==> src/rtl/mem_port_arbiter_if.sv <==
// mem_port_arbiter_if: requester handshakes plus external memory bus for the port arbiter.
// Latency: none, wires only.
// Backpressure: requesters hold req until ack; memory stalls through ACK_n.
interface mem_port_arbiter_if #(
  parameter int BIT_WIDTH = 32
);
  // instruction fetch requester
  logic                 i_req;
  logic [BIT_WIDTH-1:0] i_addr;
  logic                 i_ack;
  logic [BIT_WIDTH-1:0] i_rdata;
  // data requester
  logic                 d_req;
  logic                 d_write;
  logic [1:0]           d_size;
  logic [BIT_WIDTH-1:0] d_addr;
  logic [BIT_WIDTH-1:0] d_wdata;
  logic                 d_ack;
  logic [BIT_WIDTH-1:0] d_rdata;
  logic                 err;
  // external memory bus
  logic [BIT_WIDTH-1:0] MAD;
  logic                 MREQ;
  logic                 WRITE;
  logic [1:0]           SIZE;
  logic                 IFETCH;
  logic [BIT_WIDTH-1:0] MDT_O;
  logic [BIT_WIDTH-1:0] MDT_I;
  logic                 ACK_n;
  logic                 bus_err;

  modport slave (
    input  i_req, i_addr, d_req, d_write, d_size, d_addr, d_wdata, MDT_I, ACK_n,
    output i_ack, i_rdata, d_ack, d_rdata, err, MAD, MREQ, WRITE, SIZE, IFETCH, MDT_O, bus_err
  );

  modport master (
    output i_req, i_addr, d_req, d_write, d_size, d_addr, d_wdata, MDT_I, ACK_n,
    input  i_ack, i_rdata, d_ack, d_rdata, err, MAD, MREQ, WRITE, SIZE, IFETCH, MDT_O, bus_err
  );
endinterface

==> src/rtl/mem_port_arbiter.sv <==
// mem_port_arbiter: shares one memory port between instruction fetch and data requesters, data first with a starvation guard.
// Latency: grant cycle, >=1 bus cycle, registered ack cycle (3 cycles with a 1-cycle memory).
// Backpressure: requesters hold req until ack; memory stalls via ACK_n, aborted with err after TIMEOUT busy cycles.
module mem_port_arbiter #(
  parameter int BIT_WIDTH   = 32,
  parameter int MAX_DSTREAK = 4,
  parameter int TIMEOUT     = 16
) (
  input logic               clk,
  input logic               rst,
  mem_port_arbiter_if.slave bus
);
  localparam logic [3:0] STREAK_MAX = 4'(MAX_DSTREAK);
  localparam logic [7:0] TMO_LAST   = 8'(TIMEOUT - 1);

  typedef enum logic {IDLE = 1'b0, BUSY = 1'b1} state_t;

  state_t               state, state_nxt;
  logic [3:0]           streak;
  logic [7:0]           tcnt;
  logic                 grant_d, grant_i, ack_ok, tmo;
  logic [BIT_WIDTH-1:0] lat_addr, lat_wdata;
  logic [1:0]           lat_size;
  logic                 lat_write, lat_ifetch;

  // Grant selection in IDLE and completion/abort detection in BUSY.
  always_comb begin
    grant_d = 1'b0;
    grant_i = 1'b0;
    if (state == IDLE) begin
      // data wins unless it has already taken MAX_DSTREAK grants past a waiting fetch
      if (bus.d_req && !(bus.i_req && streak == STREAK_MAX)) grant_d = 1'b1;
      else if (bus.i_req)                                    grant_i = 1'b1;
    end
    ack_ok = (state == BUSY) && !bus.ACK_n;
    tmo    = (state == BUSY) && bus.ACK_n && (tcnt == TMO_LAST);
  end

  // State register.
  always_ff @(posedge clk or negedge rst) begin
    if (!rst) state <= IDLE;
    else      state <= state_nxt;
  end

  // Next-state logic.
  always_comb begin
    state_nxt = state;
    case (state)
      IDLE:    if (grant_d || grant_i) state_nxt = BUSY;
      BUSY:    if (ack_ok || tmo)      state_nxt = IDLE;
      default: state_nxt = IDLE;
    endcase
  end

  // Bus outputs: strobes only while BUSY, address/size/data hold their latched values.
  always_comb begin
    bus.MREQ   = (state == BUSY);
    bus.WRITE  = (state == BUSY) && lat_write;
    bus.IFETCH = (state == BUSY) && lat_ifetch;
    bus.MAD    = lat_addr;
    bus.SIZE   = lat_size;
    bus.MDT_O  = lat_wdata;
  end

  // Latch request fields at grant and track the data streak and busy-cycle count.
  always_ff @(posedge clk or negedge rst) begin
    if (!rst) begin
      lat_addr   <= '0;
      lat_wdata  <= '0;
      lat_size   <= 2'b00;
      lat_write  <= 1'b0;
      lat_ifetch <= 1'b0;
      streak     <= 4'd0;
      tcnt       <= 8'd0;
    end else if (grant_d) begin
      lat_addr   <= bus.d_addr;
      lat_wdata  <= bus.d_wdata;
      lat_size   <= bus.d_size;
      lat_write  <= bus.d_write;
      lat_ifetch <= 1'b0;
      tcnt       <= 8'd0;
      if (!bus.i_req)                streak <= 4'd0;
      else if (streak != STREAK_MAX) streak <= streak + 4'd1;
    end else if (grant_i) begin
      lat_addr   <= bus.i_addr;
      lat_wdata  <= '0;
      lat_size   <= 2'b00;
      lat_write  <= 1'b0;
      lat_ifetch <= 1'b1;
      tcnt       <= 8'd0;
      streak     <= 4'd0;
    end else if (state == BUSY && bus.ACK_n && !tmo) begin
      tcnt <= tcnt + 8'd1;
    end
  end

  // Completion: one-cycle ack pulse, read-data capture, abort reporting.
  always_ff @(posedge clk or negedge rst) begin
    if (!rst) begin
      bus.i_ack   <= 1'b0;
      bus.d_ack   <= 1'b0;
      bus.err     <= 1'b0;
      bus.i_rdata <= '0;
      bus.d_rdata <= '0;
      bus.bus_err <= 1'b0;
    end else begin
      bus.i_ack <= 1'b0;
      bus.d_ack <= 1'b0;
      bus.err   <= 1'b0;
      if (ack_ok || tmo) begin
        bus.err <= tmo;
        if (tmo) bus.bus_err <= 1'b1;
        if (lat_ifetch) begin
          bus.i_ack   <= 1'b1;
          bus.i_rdata <= tmo ? '0 : bus.MDT_I;
        end else begin
          bus.d_ack <= 1'b1;
          // a completed store leaves the last load result in place
          if (tmo)             bus.d_rdata <= '0;
          else if (!lat_write) bus.d_rdata <= bus.MDT_I;
        end
      end
    end
  end
endmodule

==> src/flat_wrapper.sv <==
// flat-port wrapper written by rule: the top's interface ports become plain ports
module mem_port_arbiter_flat 
#(
  parameter int BIT_WIDTH   = 32,
  parameter int MAX_DSTREAK = 4,
  parameter int TIMEOUT     = 16
)
  (clk, rst, bus_i_req, bus_i_addr, bus_d_req, bus_d_write, bus_d_size, bus_d_addr, bus_d_wdata, bus_MDT_I, bus_ACK_n, bus_i_ack, bus_i_rdata, bus_d_ack, bus_d_rdata, bus_err, bus_MAD, bus_MREQ, bus_WRITE, bus_SIZE, bus_IFETCH, bus_MDT_O, bus_bus_err);
  mem_port_arbiter_if #(.BIT_WIDTH(BIT_WIDTH)) bus_i ();
  input logic clk;
  input logic rst;
  input wire logic [$bits(bus_i.i_req)-1:0] bus_i_req;
  input wire logic [$bits(bus_i.i_addr)-1:0] bus_i_addr;
  input wire logic [$bits(bus_i.d_req)-1:0] bus_d_req;
  input wire logic [$bits(bus_i.d_write)-1:0] bus_d_write;
  input wire logic [$bits(bus_i.d_size)-1:0] bus_d_size;
  input wire logic [$bits(bus_i.d_addr)-1:0] bus_d_addr;
  input wire logic [$bits(bus_i.d_wdata)-1:0] bus_d_wdata;
  input wire logic [$bits(bus_i.MDT_I)-1:0] bus_MDT_I;
  input wire logic [$bits(bus_i.ACK_n)-1:0] bus_ACK_n;
  output wire logic [$bits(bus_i.i_ack)-1:0] bus_i_ack;
  output wire logic [$bits(bus_i.i_rdata)-1:0] bus_i_rdata;
  output wire logic [$bits(bus_i.d_ack)-1:0] bus_d_ack;
  output wire logic [$bits(bus_i.d_rdata)-1:0] bus_d_rdata;
  output wire logic [$bits(bus_i.err)-1:0] bus_err;
  output wire logic [$bits(bus_i.MAD)-1:0] bus_MAD;
  output wire logic [$bits(bus_i.MREQ)-1:0] bus_MREQ;
  output wire logic [$bits(bus_i.WRITE)-1:0] bus_WRITE;
  output wire logic [$bits(bus_i.SIZE)-1:0] bus_SIZE;
  output wire logic [$bits(bus_i.IFETCH)-1:0] bus_IFETCH;
  output wire logic [$bits(bus_i.MDT_O)-1:0] bus_MDT_O;
  output wire logic [$bits(bus_i.bus_err)-1:0] bus_bus_err;
  assign bus_i.i_req = bus_i_req;
  assign bus_i.i_addr = bus_i_addr;
  assign bus_i.d_req = bus_d_req;
  assign bus_i.d_write = bus_d_write;
  assign bus_i.d_size = bus_d_size;
  assign bus_i.d_addr = bus_d_addr;
  assign bus_i.d_wdata = bus_d_wdata;
  assign bus_i.MDT_I = bus_MDT_I;
  assign bus_i.ACK_n = bus_ACK_n;
  assign bus_i_ack = bus_i.i_ack;
  assign bus_i_rdata = bus_i.i_rdata;
  assign bus_d_ack = bus_i.d_ack;
  assign bus_d_rdata = bus_i.d_rdata;
  assign bus_err = bus_i.err;
  assign bus_MAD = bus_i.MAD;
  assign bus_MREQ = bus_i.MREQ;
  assign bus_WRITE = bus_i.WRITE;
  assign bus_SIZE = bus_i.SIZE;
  assign bus_IFETCH = bus_i.IFETCH;
  assign bus_MDT_O = bus_i.MDT_O;
  assign bus_bus_err = bus_i.bus_err;
  mem_port_arbiter #(.BIT_WIDTH(BIT_WIDTH), .MAX_DSTREAK(MAX_DSTREAK), .TIMEOUT(TIMEOUT)) u_core (.clk(clk), .rst(rst), .bus(bus_i));
endmodule
==> config.mk <==
export PLATFORM = asap7
export DESIGN_NAME = mem_port_arbiter_flat
export DESIGN_NICKNAME = d
export VERILOG_FILES = /design/src/rtl/mem_port_arbiter_if.sv /design/src/rtl/mem_port_arbiter.sv /design/src/flat_wrapper.sv
export SDC_FILE = /design/constraint.sdc
export NUM_CORES = 1
export LEC_CHECK = 0
export BUFFER_PORTS_ARGS = -buffer_cell BUFx2_ASAP7_75t_R
export CORE_UTILIZATION = 30
export CORNER = TC
export CTS_CLUSTER_SIZE = 24
export DETAILED_ROUTE_END_ITERATION = 8
export GPL_ROUTABILITY_DRIVEN = 0
export GPL_TIMING_DRIVEN = 0
export PLACE_DENSITY_LB_ADDON = 0.25
export SYNTH_ARGS = -nofsm -noshare
export SYNTH_HDL_FRONTEND = slang
export SYNTH_SLANG_ARGS = --single-unit
==> constraint.sdc <==
# times in ps, capacitances in fF
create_clock -name clk -period 220 [get_ports clk]
set_input_delay 55 -clock clk [delete_from_list [all_inputs] [get_ports clk]]
set_output_delay 55 -clock clk [all_outputs]
set_load 2 [all_outputs]
==> asap7_excerpts/config.mk <==
# Some lines of asap7/config.mk
# A value set with ?= is a default, which the design's own settings replace.
export DONT_USE_CELLS          = *x1p*_ASAP7* *xp*_ASAP7*
export DONT_USE_CELLS          += SDF* ICG*
export MIN_ROUTING_LAYER       ?= M2
export MIN_CLK_ROUTING_LAYER   ?= M4
export MAX_ROUTING_LAYER       ?= M7
==> asap7_excerpts/tech.lef <==
# Some lines of asap7/lef/asap7_tech_1x_201209.lef
LAYER M1
  TYPE ROUTING ;
  DIRECTION VERTICAL ;
  PITCH 0.036 ;
  WIDTH 0.018 ;
END M1
LAYER M2
  TYPE ROUTING ;
  DIRECTION HORIZONTAL ;
  WIDTH 0.018 ;
  PITCH 0.045 0.036 ;
END M2
LAYER M3
  TYPE ROUTING ;
  DIRECTION VERTICAL ;
  PITCH 0.036 ;
  WIDTH 0.018 ;
END M3
LAYER M4
  TYPE ROUTING ;
  DIRECTION HORIZONTAL ;
  PITCH 0.048 ;
  WIDTH 0.024 ;
END M4
LAYER M5
  TYPE ROUTING ;
  DIRECTION VERTICAL ;
  PITCH 0.048 ;
  WIDTH 0.024 ;
END M5
LAYER M6
  TYPE ROUTING ;
  DIRECTION HORIZONTAL ;
  PITCH 0.064 ;
  WIDTH 0.032 ;
END M6
LAYER M7
  TYPE ROUTING ;
  DIRECTION VERTICAL ;
  PITCH 0.064 ;
  WIDTH 0.032 ;
  TYPE ROUTING ;
  DIRECTION VERTICAL ;
END M7
# Some lines of asap7/lef/asap7sc7p5t_28_R_1x_220121a.lef
SITE asap7sc7p5t
  CLASS CORE ;
  SIZE 0.054 BY 0.270 ;
END asap7sc7p5t
==> asap7_excerpts/setRC.tcl <==
# Some lines of asap7/setRC.tcl
# Resistance in kohm and capacitance in fF, per um of wire. Final timing uses extracted values instead.
set_layer_rc -layer M2 -resistance 4.62311E-02 -capacitance 1.84542E-01
set_layer_rc -layer M3 -resistance 3.63251E-02 -capacitance 1.53955E-01
set_layer_rc -layer M4 -resistance 2.03083E-02 -capacitance 1.89434E-01
set_layer_rc -layer M5 -resistance 1.93005E-02 -capacitance 1.71593E-01
set_layer_rc -layer M6 -resistance 1.18619E-02 -capacitance 1.76146E-01
set_layer_rc -layer M7 -resistance 1.25311E-02 -capacitance 1.47030E-01
set_wire_rc -signal -resistance 3.23151E-02 -capacitance 1.73323E-01
set_wire_rc -clock -resistance 5.13971E-02 -capacitance 1.44549E-01
==> asap7_excerpts/cells.lib <==
/* Parts of the Liberty data used for synthesis and timing (excerpt, values as in the source). It
   holds, for a selection of cell families, the type with the most total area after synthesis. It
   also covers part of the worst setup path after layout. Some of that path's arcs have their delay
   table, with only the index points near the path's slews and loads. Of an arc's conditions, only
   those that set its delay on the path are kept. All files have the units and conditions of the
   first. Everything else is left out. */
/* asap7/lib/NLDM/asap7sc7p5t_INVBUF_RVT_TT_nldm_220122.lib.gz */
library (asap7sc7p5t_INVBUF_RVT_TT_nldm_211120) {
  delay_model : table_lookup;
  capacitive_load_unit (1,ff);
  leakage_power_unit : "1pW";
  time_unit : "1ps";
  voltage_unit : "1V";
  nom_temperature : 25;
  nom_voltage : 0.7;
  operating_conditions (PVT_0P7V_25C) {
    process : 1;
    temperature : 25;
    voltage : 0.7;
  }
  lu_table_template (delay_template_7x7_x1) {
    variable_1 : input_net_transition;
    variable_2 : total_output_net_capacitance;
  }
  cell (BUFx12f_ASAP7_75t_R) {
    area : 0.26244;
    pin (Y) {
      direction : output;
      function : "A";
      timing () {
        related_pin : "A";
        timing_sense : positive_unate;
        timing_type : combinational;
        cell_fall (delay_template_7x7_x1) {
          index_1 ("10, 20, 40");
          index_2 ("5.76, 11.52");
          values ( \
            "18.1214, 20.4883", \
            "21.6225, 23.9807", \
            "27.5888, 30.0249" \
          );
        }
      }
    }
    pin (A) {
      direction : input;
      capacitance : 2.34288;
      rise_capacitance : 2.34288;
      fall_capacitance : 2.34141;
    }
  }
  cell (BUFx3_ASAP7_75t_R) {
    area : 0.08748;
    pin (Y) {
      direction : output;
      function : "A";
      timing () {
        related_pin : "A";
        timing_sense : positive_unate;
        timing_type : combinational;
        cell_rise (delay_template_7x7_x1) {
          index_1 ("10, 20");
          index_2 ("1.44, 2.88");
          values ( \
            "17.108, 19.5031", \
            "20.3993, 22.7706" \
          );
        }
      }
    }
    pin (A) {
      direction : input;
      capacitance : 0.62959;
      rise_capacitance : 0.62959;
      fall_capacitance : 0.629566;
    }
  }
  cell (BUFx6f_ASAP7_75t_R) {
    area : 0.1458;
    pin (Y) {
      direction : output;
      function : "A";
      timing () {
        related_pin : "A";
        timing_sense : positive_unate;
        timing_type : combinational;
        cell_rise (delay_template_7x7_x1) {
          index_1 ("5, 10, 20, 40");
          index_2 ("2.88, 5.76");
          values ( \
            "14.6889, 17.1104", \
            "16.4199, 18.8364", \
            "19.7255, 22.1322", \
            "24.7103, 27.1907" \
          );
        }
        cell_fall (delay_template_7x7_x1) {
          index_1 ("20, 40");
          index_2 ("2.88, 5.76, 11.52");
          values ( \
            "21.2604, 23.4789, 27.2467", \
            "27.2737, 29.6023, 33.501" \
          );
        }
      }
    }
    pin (A) {
      direction : input;
      capacitance : 1.20287;
      rise_capacitance : 1.20169;
      fall_capacitance : 1.20287;
    }
  }
  cell (INVx1_ASAP7_75t_R) {
    area : 0.04374;
    leakage_power () {
      value : 51.1588;
    }
    pin (Y) {
      direction : output;
      function : "!A";
    }
    pin (A) {
      direction : input;
      capacitance : 0.619928;
      rise_capacitance : 0.619928;
      fall_capacitance : 0.619647;
    }
  }
}
/* asap7/lib/NLDM/asap7sc7p5t_OA_RVT_TT_nldm_211120.lib.gz */
library (asap7sc7p5t_OA_RVT_TT_nldm_211120) {
  lu_table_template (delay_template_7x7_x1) {
    variable_1 : input_net_transition;
    variable_2 : total_output_net_capacitance;
  }
  cell (OA211x2_ASAP7_75t_R) {
    area : 0.11664;
    leakage_power () {
      value : 158.446;
    }
    pin (Y) {
      direction : output;
      function : "(A1 * B * C) + (A2 * B * C)";
      timing () {
        related_pin : "B";
        timing_sense : positive_unate;
        timing_type : combinational;
        when : "(A1 * A2 * C)";
        cell_fall (delay_template_7x7_x1) {
          index_1 ("5, 10, 20, 40");
          index_2 ("1.44, 2.88");
          values ( \
            "35.09, 39.0991", \
            "36.8354, 40.8781", \
            "40.1358, 44.159", \
            "47.7278, 51.6978" \
          );
        }
      }
    }
    pin (A1) {
      direction : input;
      capacitance : 0.488092;
      rise_capacitance : 0.483123;
      fall_capacitance : 0.488092;
    }
    pin (A2) {
      direction : input;
      capacitance : 0.516908;
      rise_capacitance : 0.516651;
      fall_capacitance : 0.516908;
    }
    pin (B) {
      direction : input;
      capacitance : 0.393812;
      rise_capacitance : 0.393812;
      fall_capacitance : 0.387549;
    }
    pin (C) {
      direction : input;
      capacitance : 0.404454;
      rise_capacitance : 0.404454;
      fall_capacitance : 0.395856;
    }
  }
}
/* asap7/lib/NLDM/asap7sc7p5t_SEQ_RVT_TT_nldm_220123.lib */
library (asap7sc7p5t_SEQ_RVT_TT_nldm_220123) {
  lu_table_template (delay_template_7x7) {
    variable_1 : input_net_transition;
    variable_2 : total_output_net_capacitance;
  }
  cell (DFFASRHQNx1_ASAP7_75t_R) {
    area : 0.37908;
    leakage_power () {
      value : 288.555;
    }
    pin (QN) {
      direction : output;
      function : "IQN";
      timing () {
        related_pin : "CLK";
        timing_sense : non_unate;
        timing_type : rising_edge;
        cell_rise (delay_template_7x7) {
          index_1 ("10, 20, 40");
          index_2 ("0.72, 1.44");
          values ( \
            "53.0107, 58.1956", \
            "56.3661, 61.5683", \
            "61.9452, 67.1315" \
          );
        }
      }
    }
    pin (CLK) {
      direction : input;
      capacitance : 0.462899;
      rise_capacitance : 0.462899;
      fall_capacitance : 0.461096;
    }
    pin (D) {
      direction : input;
      capacitance : 0.561679;
      rise_capacitance : 0.561679;
      fall_capacitance : 0.558755;
    }
    pin (RESETN) {
      direction : input;
      capacitance : 0.73979;
      rise_capacitance : 0.73979;
      fall_capacitance : 0.737324;
    }
    pin (SETN) {
      direction : input;
      capacitance : 1.07945;
      rise_capacitance : 1.07724;
      fall_capacitance : 1.07945;
    }
    ff (IQN,IQNN) {
      clear : "!SETN";
      clocked_on : "CLK";
      next_state : "!D";
      preset : "!RESETN";
    }
  }
}
/* asap7/lib/NLDM/asap7sc7p5t_SIMPLE_RVT_TT_nldm_211120.lib.gz */
library (asap7sc7p5t_SIMPLE_RVT_TT_nldm_211120) {
  lu_table_template (delay_template_7x7_x1) {
    variable_1 : input_net_transition;
    variable_2 : total_output_net_capacitance;
  }
  cell (AND3x1_ASAP7_75t_R) {
    area : 0.08748;
    leakage_power () {
      value : 100.76;
    }
    pin (Y) {
      direction : output;
      function : "(A * B * C)";
    }
    pin (A) {
      direction : input;
      capacitance : 0.589755;
      rise_capacitance : 0.589102;
      fall_capacitance : 0.589755;
    }
    pin (B) {
      direction : input;
      capacitance : 0.553015;
      rise_capacitance : 0.553015;
      fall_capacitance : 0.541101;
    }
    pin (C) {
      direction : input;
      capacitance : 0.55229;
      rise_capacitance : 0.55229;
      fall_capacitance : 0.539277;
    }
  }
  cell (OR3x1_ASAP7_75t_R) {
    area : 0.08748;
    leakage_power () {
      value : 98.7865;
    }
    pin (Y) {
      direction : output;
      function : "(A) + (B) + (C)";
    }
    pin (A) {
      direction : input;
      capacitance : 0.591509;
      rise_capacitance : 0.591509;
      fall_capacitance : 0.589412;
    }
    pin (B) {
      direction : input;
      capacitance : 0.553062;
      rise_capacitance : 0.541743;
      fall_capacitance : 0.553062;
    }
    pin (C) {
      direction : input;
      capacitance : 0.553348;
      rise_capacitance : 0.540973;
      fall_capacitance : 0.553348;
    }
  }
  cell (OR4x1_ASAP7_75t_R) {
    area : 0.10206;
    pin (Y) {
      direction : output;
      function : "(A) + (B) + (C) + (D)";
      timing () {
        related_pin : "B";
        timing_sense : positive_unate;
        timing_type : combinational;
        cell_fall (delay_template_7x7_x1) {
          index_1 ("5, 10, 20");
          index_2 ("0.72, 1.44, 2.88");
          values ( \
            "34.338, 38.4063, 45.0185", \
            "35.3552, 39.434, 46.0291", \
            "37.5363, 41.6042, 48.1986" \
          );
        }
      }
    }
    pin (A) {
      direction : input;
      capacitance : 0.596175;
      rise_capacitance : 0.596175;
      fall_capacitance : 0.592498;
    }
    pin (B) {
      direction : input;
      capacitance : 0.551855;
      rise_capacitance : 0.541074;
      fall_capacitance : 0.551855;
    }
    pin (C) {
      direction : input;
      capacitance : 0.547777;
      rise_capacitance : 0.537029;
      fall_capacitance : 0.547777;
    }
    pin (D) {
      direction : input;
      capacitance : 0.567232;
      rise_capacitance : 0.554792;
      fall_capacitance : 0.567232;
    }
  }
}
# Yosys cells after proc, flatten, opt, wreduce, memory -nomap -nowiden
# Cells that the tools add are included.
[totals] register_bits=149 latch_bits=0 mem_bits_rw=0 mem_bits_ro=0 input_bits=136 output_inout_bits=137 mem_count=0
[classes] add_sub_neg=2 mul=0 n_div=0 n_lt_le_gt_ge=0 eq_ne=5 shifts=0 mux=33 bitwise=2 reduce_logical=19
[op_table] cell="$mux W32" count=7
[op_table] cell="$mux W8" count=3
[op_table] cell="$mux W1" count=16
[op_table] cell="$mux W4" count=4
[op_table] cell="$add A8 B1 Y8 const B" count=1
[op_table] cell="$eq A8 B4 Y1 const B" count=1
[op_table] cell="$logic_and A1 B1 Y1" count=8
[op_table] cell="$reduce_and A2 Y1" count=3
[op_table] cell="$add A4 B1 Y4 const B" count=1
[op_table] cell="$eq A4 B3 Y1 const B" count=1
[op_table] cell="$mux W2" count=2
[op_table] cell="$ne A4 B3 Y1 const B" count=1
[op_table] cell="$logic_not A1 Y1" count=3
[op_table] cell="$ne A3 B3 Y1 const B" count=1
[op_table] cell="$reduce_and A3 Y1" count=1
[op_table] cell="$reduce_bool A3 Y1" count=1
[op_table] cell="$logic_or A1 B1 Y1" count=2
[op_table] cell="$ne A2 B1 Y1 const B" count=1
[op_table] cell="$not A1 Y1" count=2
[op_table] cell="$pmux W1 S2" count=1
[op_table] cell="$reduce_bool A2 Y1" count=1

# Depth between registers and ports, before layout
[logic_depth] ltp_word=9 mapped_depth=7

# Worst setup path after synthesis
# Ideal clock, no wire load.
[synth_timing] kind="reg2reg" start="register u_core.tcnt[1]" end="register u_core.tcnt[6]" arrival_time_ps=233.4 setup_slack_ps=-33.2 path_stages_with_launch=6 path_cell_list="DFFASRHQNx1 > OR4x2 > BUFx6f > OR4x1 > NAND2x1 > AND3x2"
[synth_via] elab_chain_len=5 elab_cells_between_ends=9 cone_classes="add/sub (1); eq/ne (1); mux (3); reduce/logical (4)"
[synth_lines] item="start, declared" line="mem_port_arbiter.sv:20" rtl="logic [7:0] tcnt;"
[synth_lines] item="start signal, assigned" line="mem_port_arbiter.sv:93" rtl="tcnt <= tcnt + 8'd1;"
[synth_lines] item="branches (longest 5 deep; another with $add A8 B1 Y8)"
# Parallel ways; which one is timed is not known. The select of a mux whose other input is x is not followed.
# A chain may end at the register's enable or synchronous reset.

# Final worst setup path
[layout_timing] start="register u_core.state, in the netlist u_core.bus.MREQ" end="register u_core.lat_addr[7], in the netlist u_core.bus.MAD[7]"
[layout_via] elab_chain_len=2 elab_cells_between_ends=4 cone_classes="mux (3); reduce/logical (1)"
[layout_lines] item="start, declared" line="mem_port_arbiter.sv:18" rtl="state_t state, state_nxt;"
[layout_lines] item="start signal, assigned" line="mem_port_arbiter.sv:42" rtl="else state <= state_nxt;"
[layout_lines] item="$mux W1" line="mem_port_arbiter.sv:30" rtl="if (state == IDLE) begin"
[layout_lines] item="$mux W32 or $reduce_bool A2 Y1 (tied branches)"
[layout_lines] item="end signal, assigned" line="mem_port_arbiter.sv:76" rtl="lat_addr <= bus.d_addr;"
[layout_lines] item="end signal, assigned" line="mem_port_arbiter.sv:85" rtl="lat_addr <= bus.i_addr;"
[layout_lines] item="end, declared" line="mem_port_arbiter.sv:22" rtl="logic [BIT_WIDTH-1:0] lat_addr, lat_wdata;"
# Parallel ways exist; a longest one is shown, timed or not.

# The excerpt's cells in the synthesized netlist
[synth_cell_usage] cell="DFFASRHQNx1" count=149 area_um2=56.483
[synth_cell_usage] cell="OA211x2" count=97 area_um2=11.314
[synth_cell_usage] cell="INVx1" count=142 area_um2=6.211
[synth_cell_usage] cell="AND3x1" count=70 area_um2=6.124
[synth_cell_usage] cell="OR3x1" count=66 area_um2=5.774
[synth_cell_usage] cell="OR4x1" count=37 area_um2=3.776
[synth_cell_usage] cell="BUFx6f" count=10 area_um2=1.458
[synth_cell_usage] cell="BUFx3" count=5 area_um2=0.437
[synth_cell_usage] cell="types not in the excerpt (24)" count=269 area_um2=25.209
[synth_cell_usage] cell="total" count=845 area_um2=116.786

# Worst setup path after layout, arc by arc
# With extracted wires. A load is pins plus wire; the timer also models wire resistance, so a delay can differ from the table's value at that load.
[layout_path_start] kind="reg2reg" launch_clk_at_ps=86.0
[layout_arcs] cell="DFFASRHQNx1" pins="CLK -> QN" edge_in_out="rise -> rise" input_wire_delay_ps=0.0 in_slew_ps=15.9 load_fF=1.26 arc_delay_ps=58.8
[layout_arcs] cell="BUFx6f" pins="A -> Y" edge_in_out="rise -> rise" input_wire_delay_ps=0.1 in_slew_ps=24.3 load_fF=5.12 arc_delay_ps=22.3
[layout_arcs] cell="BUFx3" pins="A -> Y" edge_in_out="rise -> rise" input_wire_delay_ps=1.0 in_slew_ps=13.1 load_fF=1.29 arc_delay_ps=17.8
[layout_arcs] cell="BUFx6f" pins="A -> Y" edge_in_out="rise -> rise" input_wire_delay_ps=0.1 in_slew_ps=8.4 load_fF=3.59 arc_delay_ps=16.3
[layout_arcs] cell="OAI21x1" pins="B -> Y" edge_in_out="rise -> fall" input_wire_delay_ps=0.5 in_slew_ps=9.9 load_fF=3.01 arc_delay_ps=16.4
[layout_arcs] cell="BUFx6f" pins="A -> Y" edge_in_out="fall -> fall" input_wire_delay_ps=0.2 in_slew_ps=25.8 load_fF=6.76 arc_delay_ps=25.5
[layout_arcs] cell="BUFx12f" pins="A -> Y" edge_in_out="fall -> fall" input_wire_delay_ps=1.1 in_slew_ps=13.7 load_fF=8.74 arc_delay_ps=20.4
[layout_arcs] cell="BUFx12f" pins="A -> Y" edge_in_out="fall -> fall" input_wire_delay_ps=0.5 in_slew_ps=10.9 load_fF=7.10 arc_delay_ps=18.7
[layout_arcs] cell="OR4x1" pins="B -> Y" edge_in_out="fall -> fall" input_wire_delay_ps=1.2 in_slew_ps=10.4 load_fF=0.61 arc_delay_ps=34.8
[layout_arcs] cell="OA211x2" pins="B -> Y" edge_in_out="fall -> fall" input_wire_delay_ps=0.1 in_slew_ps=13.1 load_fF=0.90 arc_delay_ps=36.3
[layout_capture] arrival_time_ps=358.4 t_required_ps=298.7 setup_slack_ps=-59.7

==> flow_summary_export.csv <==
group,metric,value,unit
sta,finalSetupViolations,284,
sta,max_freq,3.58,GHz
finish,diodes,0,
critical_path,required,299,ps
critical_path,worst_setup_path_end_kind,"flip-flop",
pwr,vdd_drop_max,6.46,mV
grt,grt_usage,9.09,%
sta,grt_setup_unrepaired,"yes",
floorplan,num_rows,72,
drt,drt-initial-drc-count,221,
synthesis,yosysTopAreaCellShare,48.4,%
min_path,worst_hold_startpoint,"bus_MDT_I[6]",
run_status,status,"complete, but fails checks",
floorplan,die_h,21.7,um
synthesis,yosys.cell_types.count,32,
sta,fin_skew,5.67,ps
grt,overflow,0,
synthesis,synthXorXnorAreaFrac,0.275,%
pwr,cellLeakagePower,0.164,uW
synthesis,synth_comb_area_leader,"simple AND/OR/NAND/NOR gates",
critical_path,crit_path_start,"u_core.bus.MREQ",
floorplan,die_w,21.7,um
min_path,hold_path.class,"in2reg",
drt,drtPass1Iterations,4,
drt,via_count,11000,
floorplan,fp.coreArea,382,um2
sta,layout_min_cycle_time,280,ps
placed_design,place_area,149,um2
clock_tree,cts_max_level,4,
finish,fin_util,49.2,%
sta,hold_viol,0,
sta,finalCritPeriodShare,127,%
synthesis,syn_inst,845,
clock_tree,cts_made_buffers,17,
clock_tree,clock_latency,87,ps
critical_path,worstPathArrival,358,ps
synthesis,ys.flop_type,"DFFASRHQNx1",
synthesis,synth_simple_gate_area_share,25.7,%
drt,vias_per_cell,6.47,
synthesis,synth-compound-area-share,15.2,%
synthesis,ys_seq_area_share,48.4,%
drt,routed_wirelength,3.72,mm
sta,finalMaxSlewViolations,0,
grt,grt_pass1_wl,5.44,mm
drt,route.detailed.drc,0,
clock_tree,cts_tree,"done",
synthesis,synth-seq-cells,149,
clock_tree,cts.root.buffer_cell,"BUFx4",
critical_path,startpoint_type,"flip-flop",
critical_path,worstSetupPathType,"reg2reg",
finish,drive_gt1_share,55.3,%
drt,drt-wirelength-per-cell,2.18,um
critical_path,r2r_start,"u_core.bus.MREQ",
synthesis,ys_top_cells_by_area,"DFFASRHQNx1 (48%), OA211x2 (9.7%), INVx1 (5.3%)",
sta,worstMarginPinSlew,140,ps
synthesis,synthAdderAreaFrac,0,%
pwr,p_total,5120,uW
finish,fin_area,188,um2
sta,worst_slack,-59.7,ps
drt,drtAntennaViolNets,0,
floorplan,start_util,30.6,%
clock_tree,cts.path.max_buffers,2,
synthesis,ys_warn_count,1,
floorplan,die-area,472,um2
synthesis,syn-mean-instance-area,0.138,um2
clock_tree,clkSinkCount,149,
finish,fillers,1948,
grt,grt_max_degree,55,
finish,final_net_count,1684,
grt,grt_pass1_vias,10100,
sta,slew_headroom,56.2,%
finish,syn2layout_area_growth,61.1,%
pwr,power_density,27200,nW/um2
job,cap_violations,0,
floorplan,io_pins,273,
placed_design,hpwl,2.56,mm
run_status,violations,"setup timing",
synthesis,synthArstFlopShare,100,%
synthesis,synth_area_leader_cell,"DFFASRHQNx1",
synthesis,syn_area,117,um2
critical_path,path_max_fanout,10,
clock_tree,path_clk_slew,19,ps
placed_design,portBuffers,272,
synthesized netlist by cell type, types with 2 or more instances:
cell type and count:
NOR2x2 2, OR4x1 37, AND3x1 70, AO22x1 26, OR3x1 66, AO22x2 10
OAI21x1 5, BUFx2 54, NAND2x1 41, BUFx3 5, OA21x2 3, NOR2x1 37
BUFx6f 10, OR2x2 34, INVx1 142, OR5x1 2, DFFASRHQNx1 149, OA211x2 97
AO21x1 4, AND2x2 39
power by group:
part / internal, uW / switching [uW] / leakage (uW)
registers: 1230 / 161 / 0.0269
clock network: 390 / 352 / 0.00708
logic: 1770 / 1220 / 0.130
total: 3390 / 1730 / 0.164
cells by family after synthesis:
kind of cell    Yosys count
simple gates            333
compound gates          147
flops                   149
xor+xnor                  2
other cells               1
buf+inv                 213
final timing paths:
| path | to | slack, ps | cells past startpoint |
|---|---|---|---|
| max in group asynchronous | u_core.bus.MDT_O[12] | 50 | 6 |
| min in group asynchronous | u_core.bus.i_rdata[10] | 18 | 4 |
| worst max-delay path | u_core.bus.MAD[7] | -60 | 9 |
| worst max register to register | u_core.bus.MAD[7] | -60 | 9 |
| worst min-delay path | u_core.bus.i_rdata[6] | 10 | 3 |
| worst min register to register | u_core.bus.bus_err | 68 | 2 |
layout make-up:
class	count	area, um2	share of cell area, %
sequential	149	56.5	30.0
timing repair buffer	540	49.7	26.4
tap	144	4.20	2.23
multi-input combinational	482	48.8	26.0
clock buffer	20	3.85	2.05
buffer	66	10.5	5.58
clock inverter	12	1.56	0.829
tie	149	6.52	3.46
inverter	143	6.55	3.48
through the flow:
stage	hold WS (ps)	std cells	worst slack [ps]	setup TNS [ps]
after floorplan	33.8	993	-33.1	-2274
after global placement	68.1	1409	-131	-22677
after detailed placement	67.8	1411	-57.7	-5869
after CTS	6.72	1630	-73.7	-7841
after global routing	4.29	1705	-71.0	-11732
final	9.74	1705	-59.7	-8943
critical path, cell delays in order (launching register included):
cell         delay [ps]
DFFASRHQNx1          59
BUFx6f               22
BUFx3                18
BUFx6f               16
OAI21x1              16
BUFx6f               26
BUFx12f              20
BUFx12f              19
OR4x1                35
OA211x2              36
placed cells by master, fill, tap and decap left out, types with 2 or more instances in the layout:
cell type / n
AND2x2: 37
AND2x4: 2
AND3x1: 70
AND4x2: 2
AO21x1: 4
AO22x1: 11
AO22x2: 25
BUFx10: 18
BUFx12f: 36
BUFx2: 228
BUFx24: 2
BUFx3: 278
BUFx4f: 6
BUFx6f: 56
DFFASRHQNx1: 149
INVx1: 128
INVx2: 13
INVx3: 5
INVx4: 2
INVx5: 3
INVx6: 2
NAND2x1: 39
NAND2x2: 2
NOR2x1: 35
NOR2x2: 4
OA211x2: 97
OA21x2: 3
OAI21x1: 5
OR2x2: 33
OR3x1: 66
OR4x1: 37
OR5x1: 2
TIEHIx1: 149
per-layer routing:
layer  global-route usage, %  wire length [um]  vias up
M7                         0                 0        -
M6                         0                 0        0
M2                      20.1              1430     6038
M5                      2.85               134        0
M1                         -                 -     4093
M4                      4.56               436      141
M3                      17.3              1720      757
state kept, by name, indices dropped and copies added, names as in the netlist:
signal              count
u_core.bus.MAD         32
u_core.bus.bus_err      1
u_core.bus.err          1
u_core.tcnt             8
u_core.bus.i_rdata     32
u_core.bus.d_ack        1
u_core.streak           4
u_core.bus.MDT_O       32
u_core.bus.SIZE         2
u_core.lat_ifetch       1
u_core.bus.d_rdata     32
u_core.bus.i_ack        1
u_core.lat_write        1
u_core.bus.MREQ         1
timing repair:
action / 4_1_cts / 5_1_grt
pin swaps: 43 / 15
setup buffers: 106 / 66
endpoints found under the setup margin: 286 / 286
gates resized for setup: 248 / 110
hold endpoints to repair: 85 / 0
hold buffers: 74 / 0
cloned: 7 / 14
(Power assumes the default switching activity.)
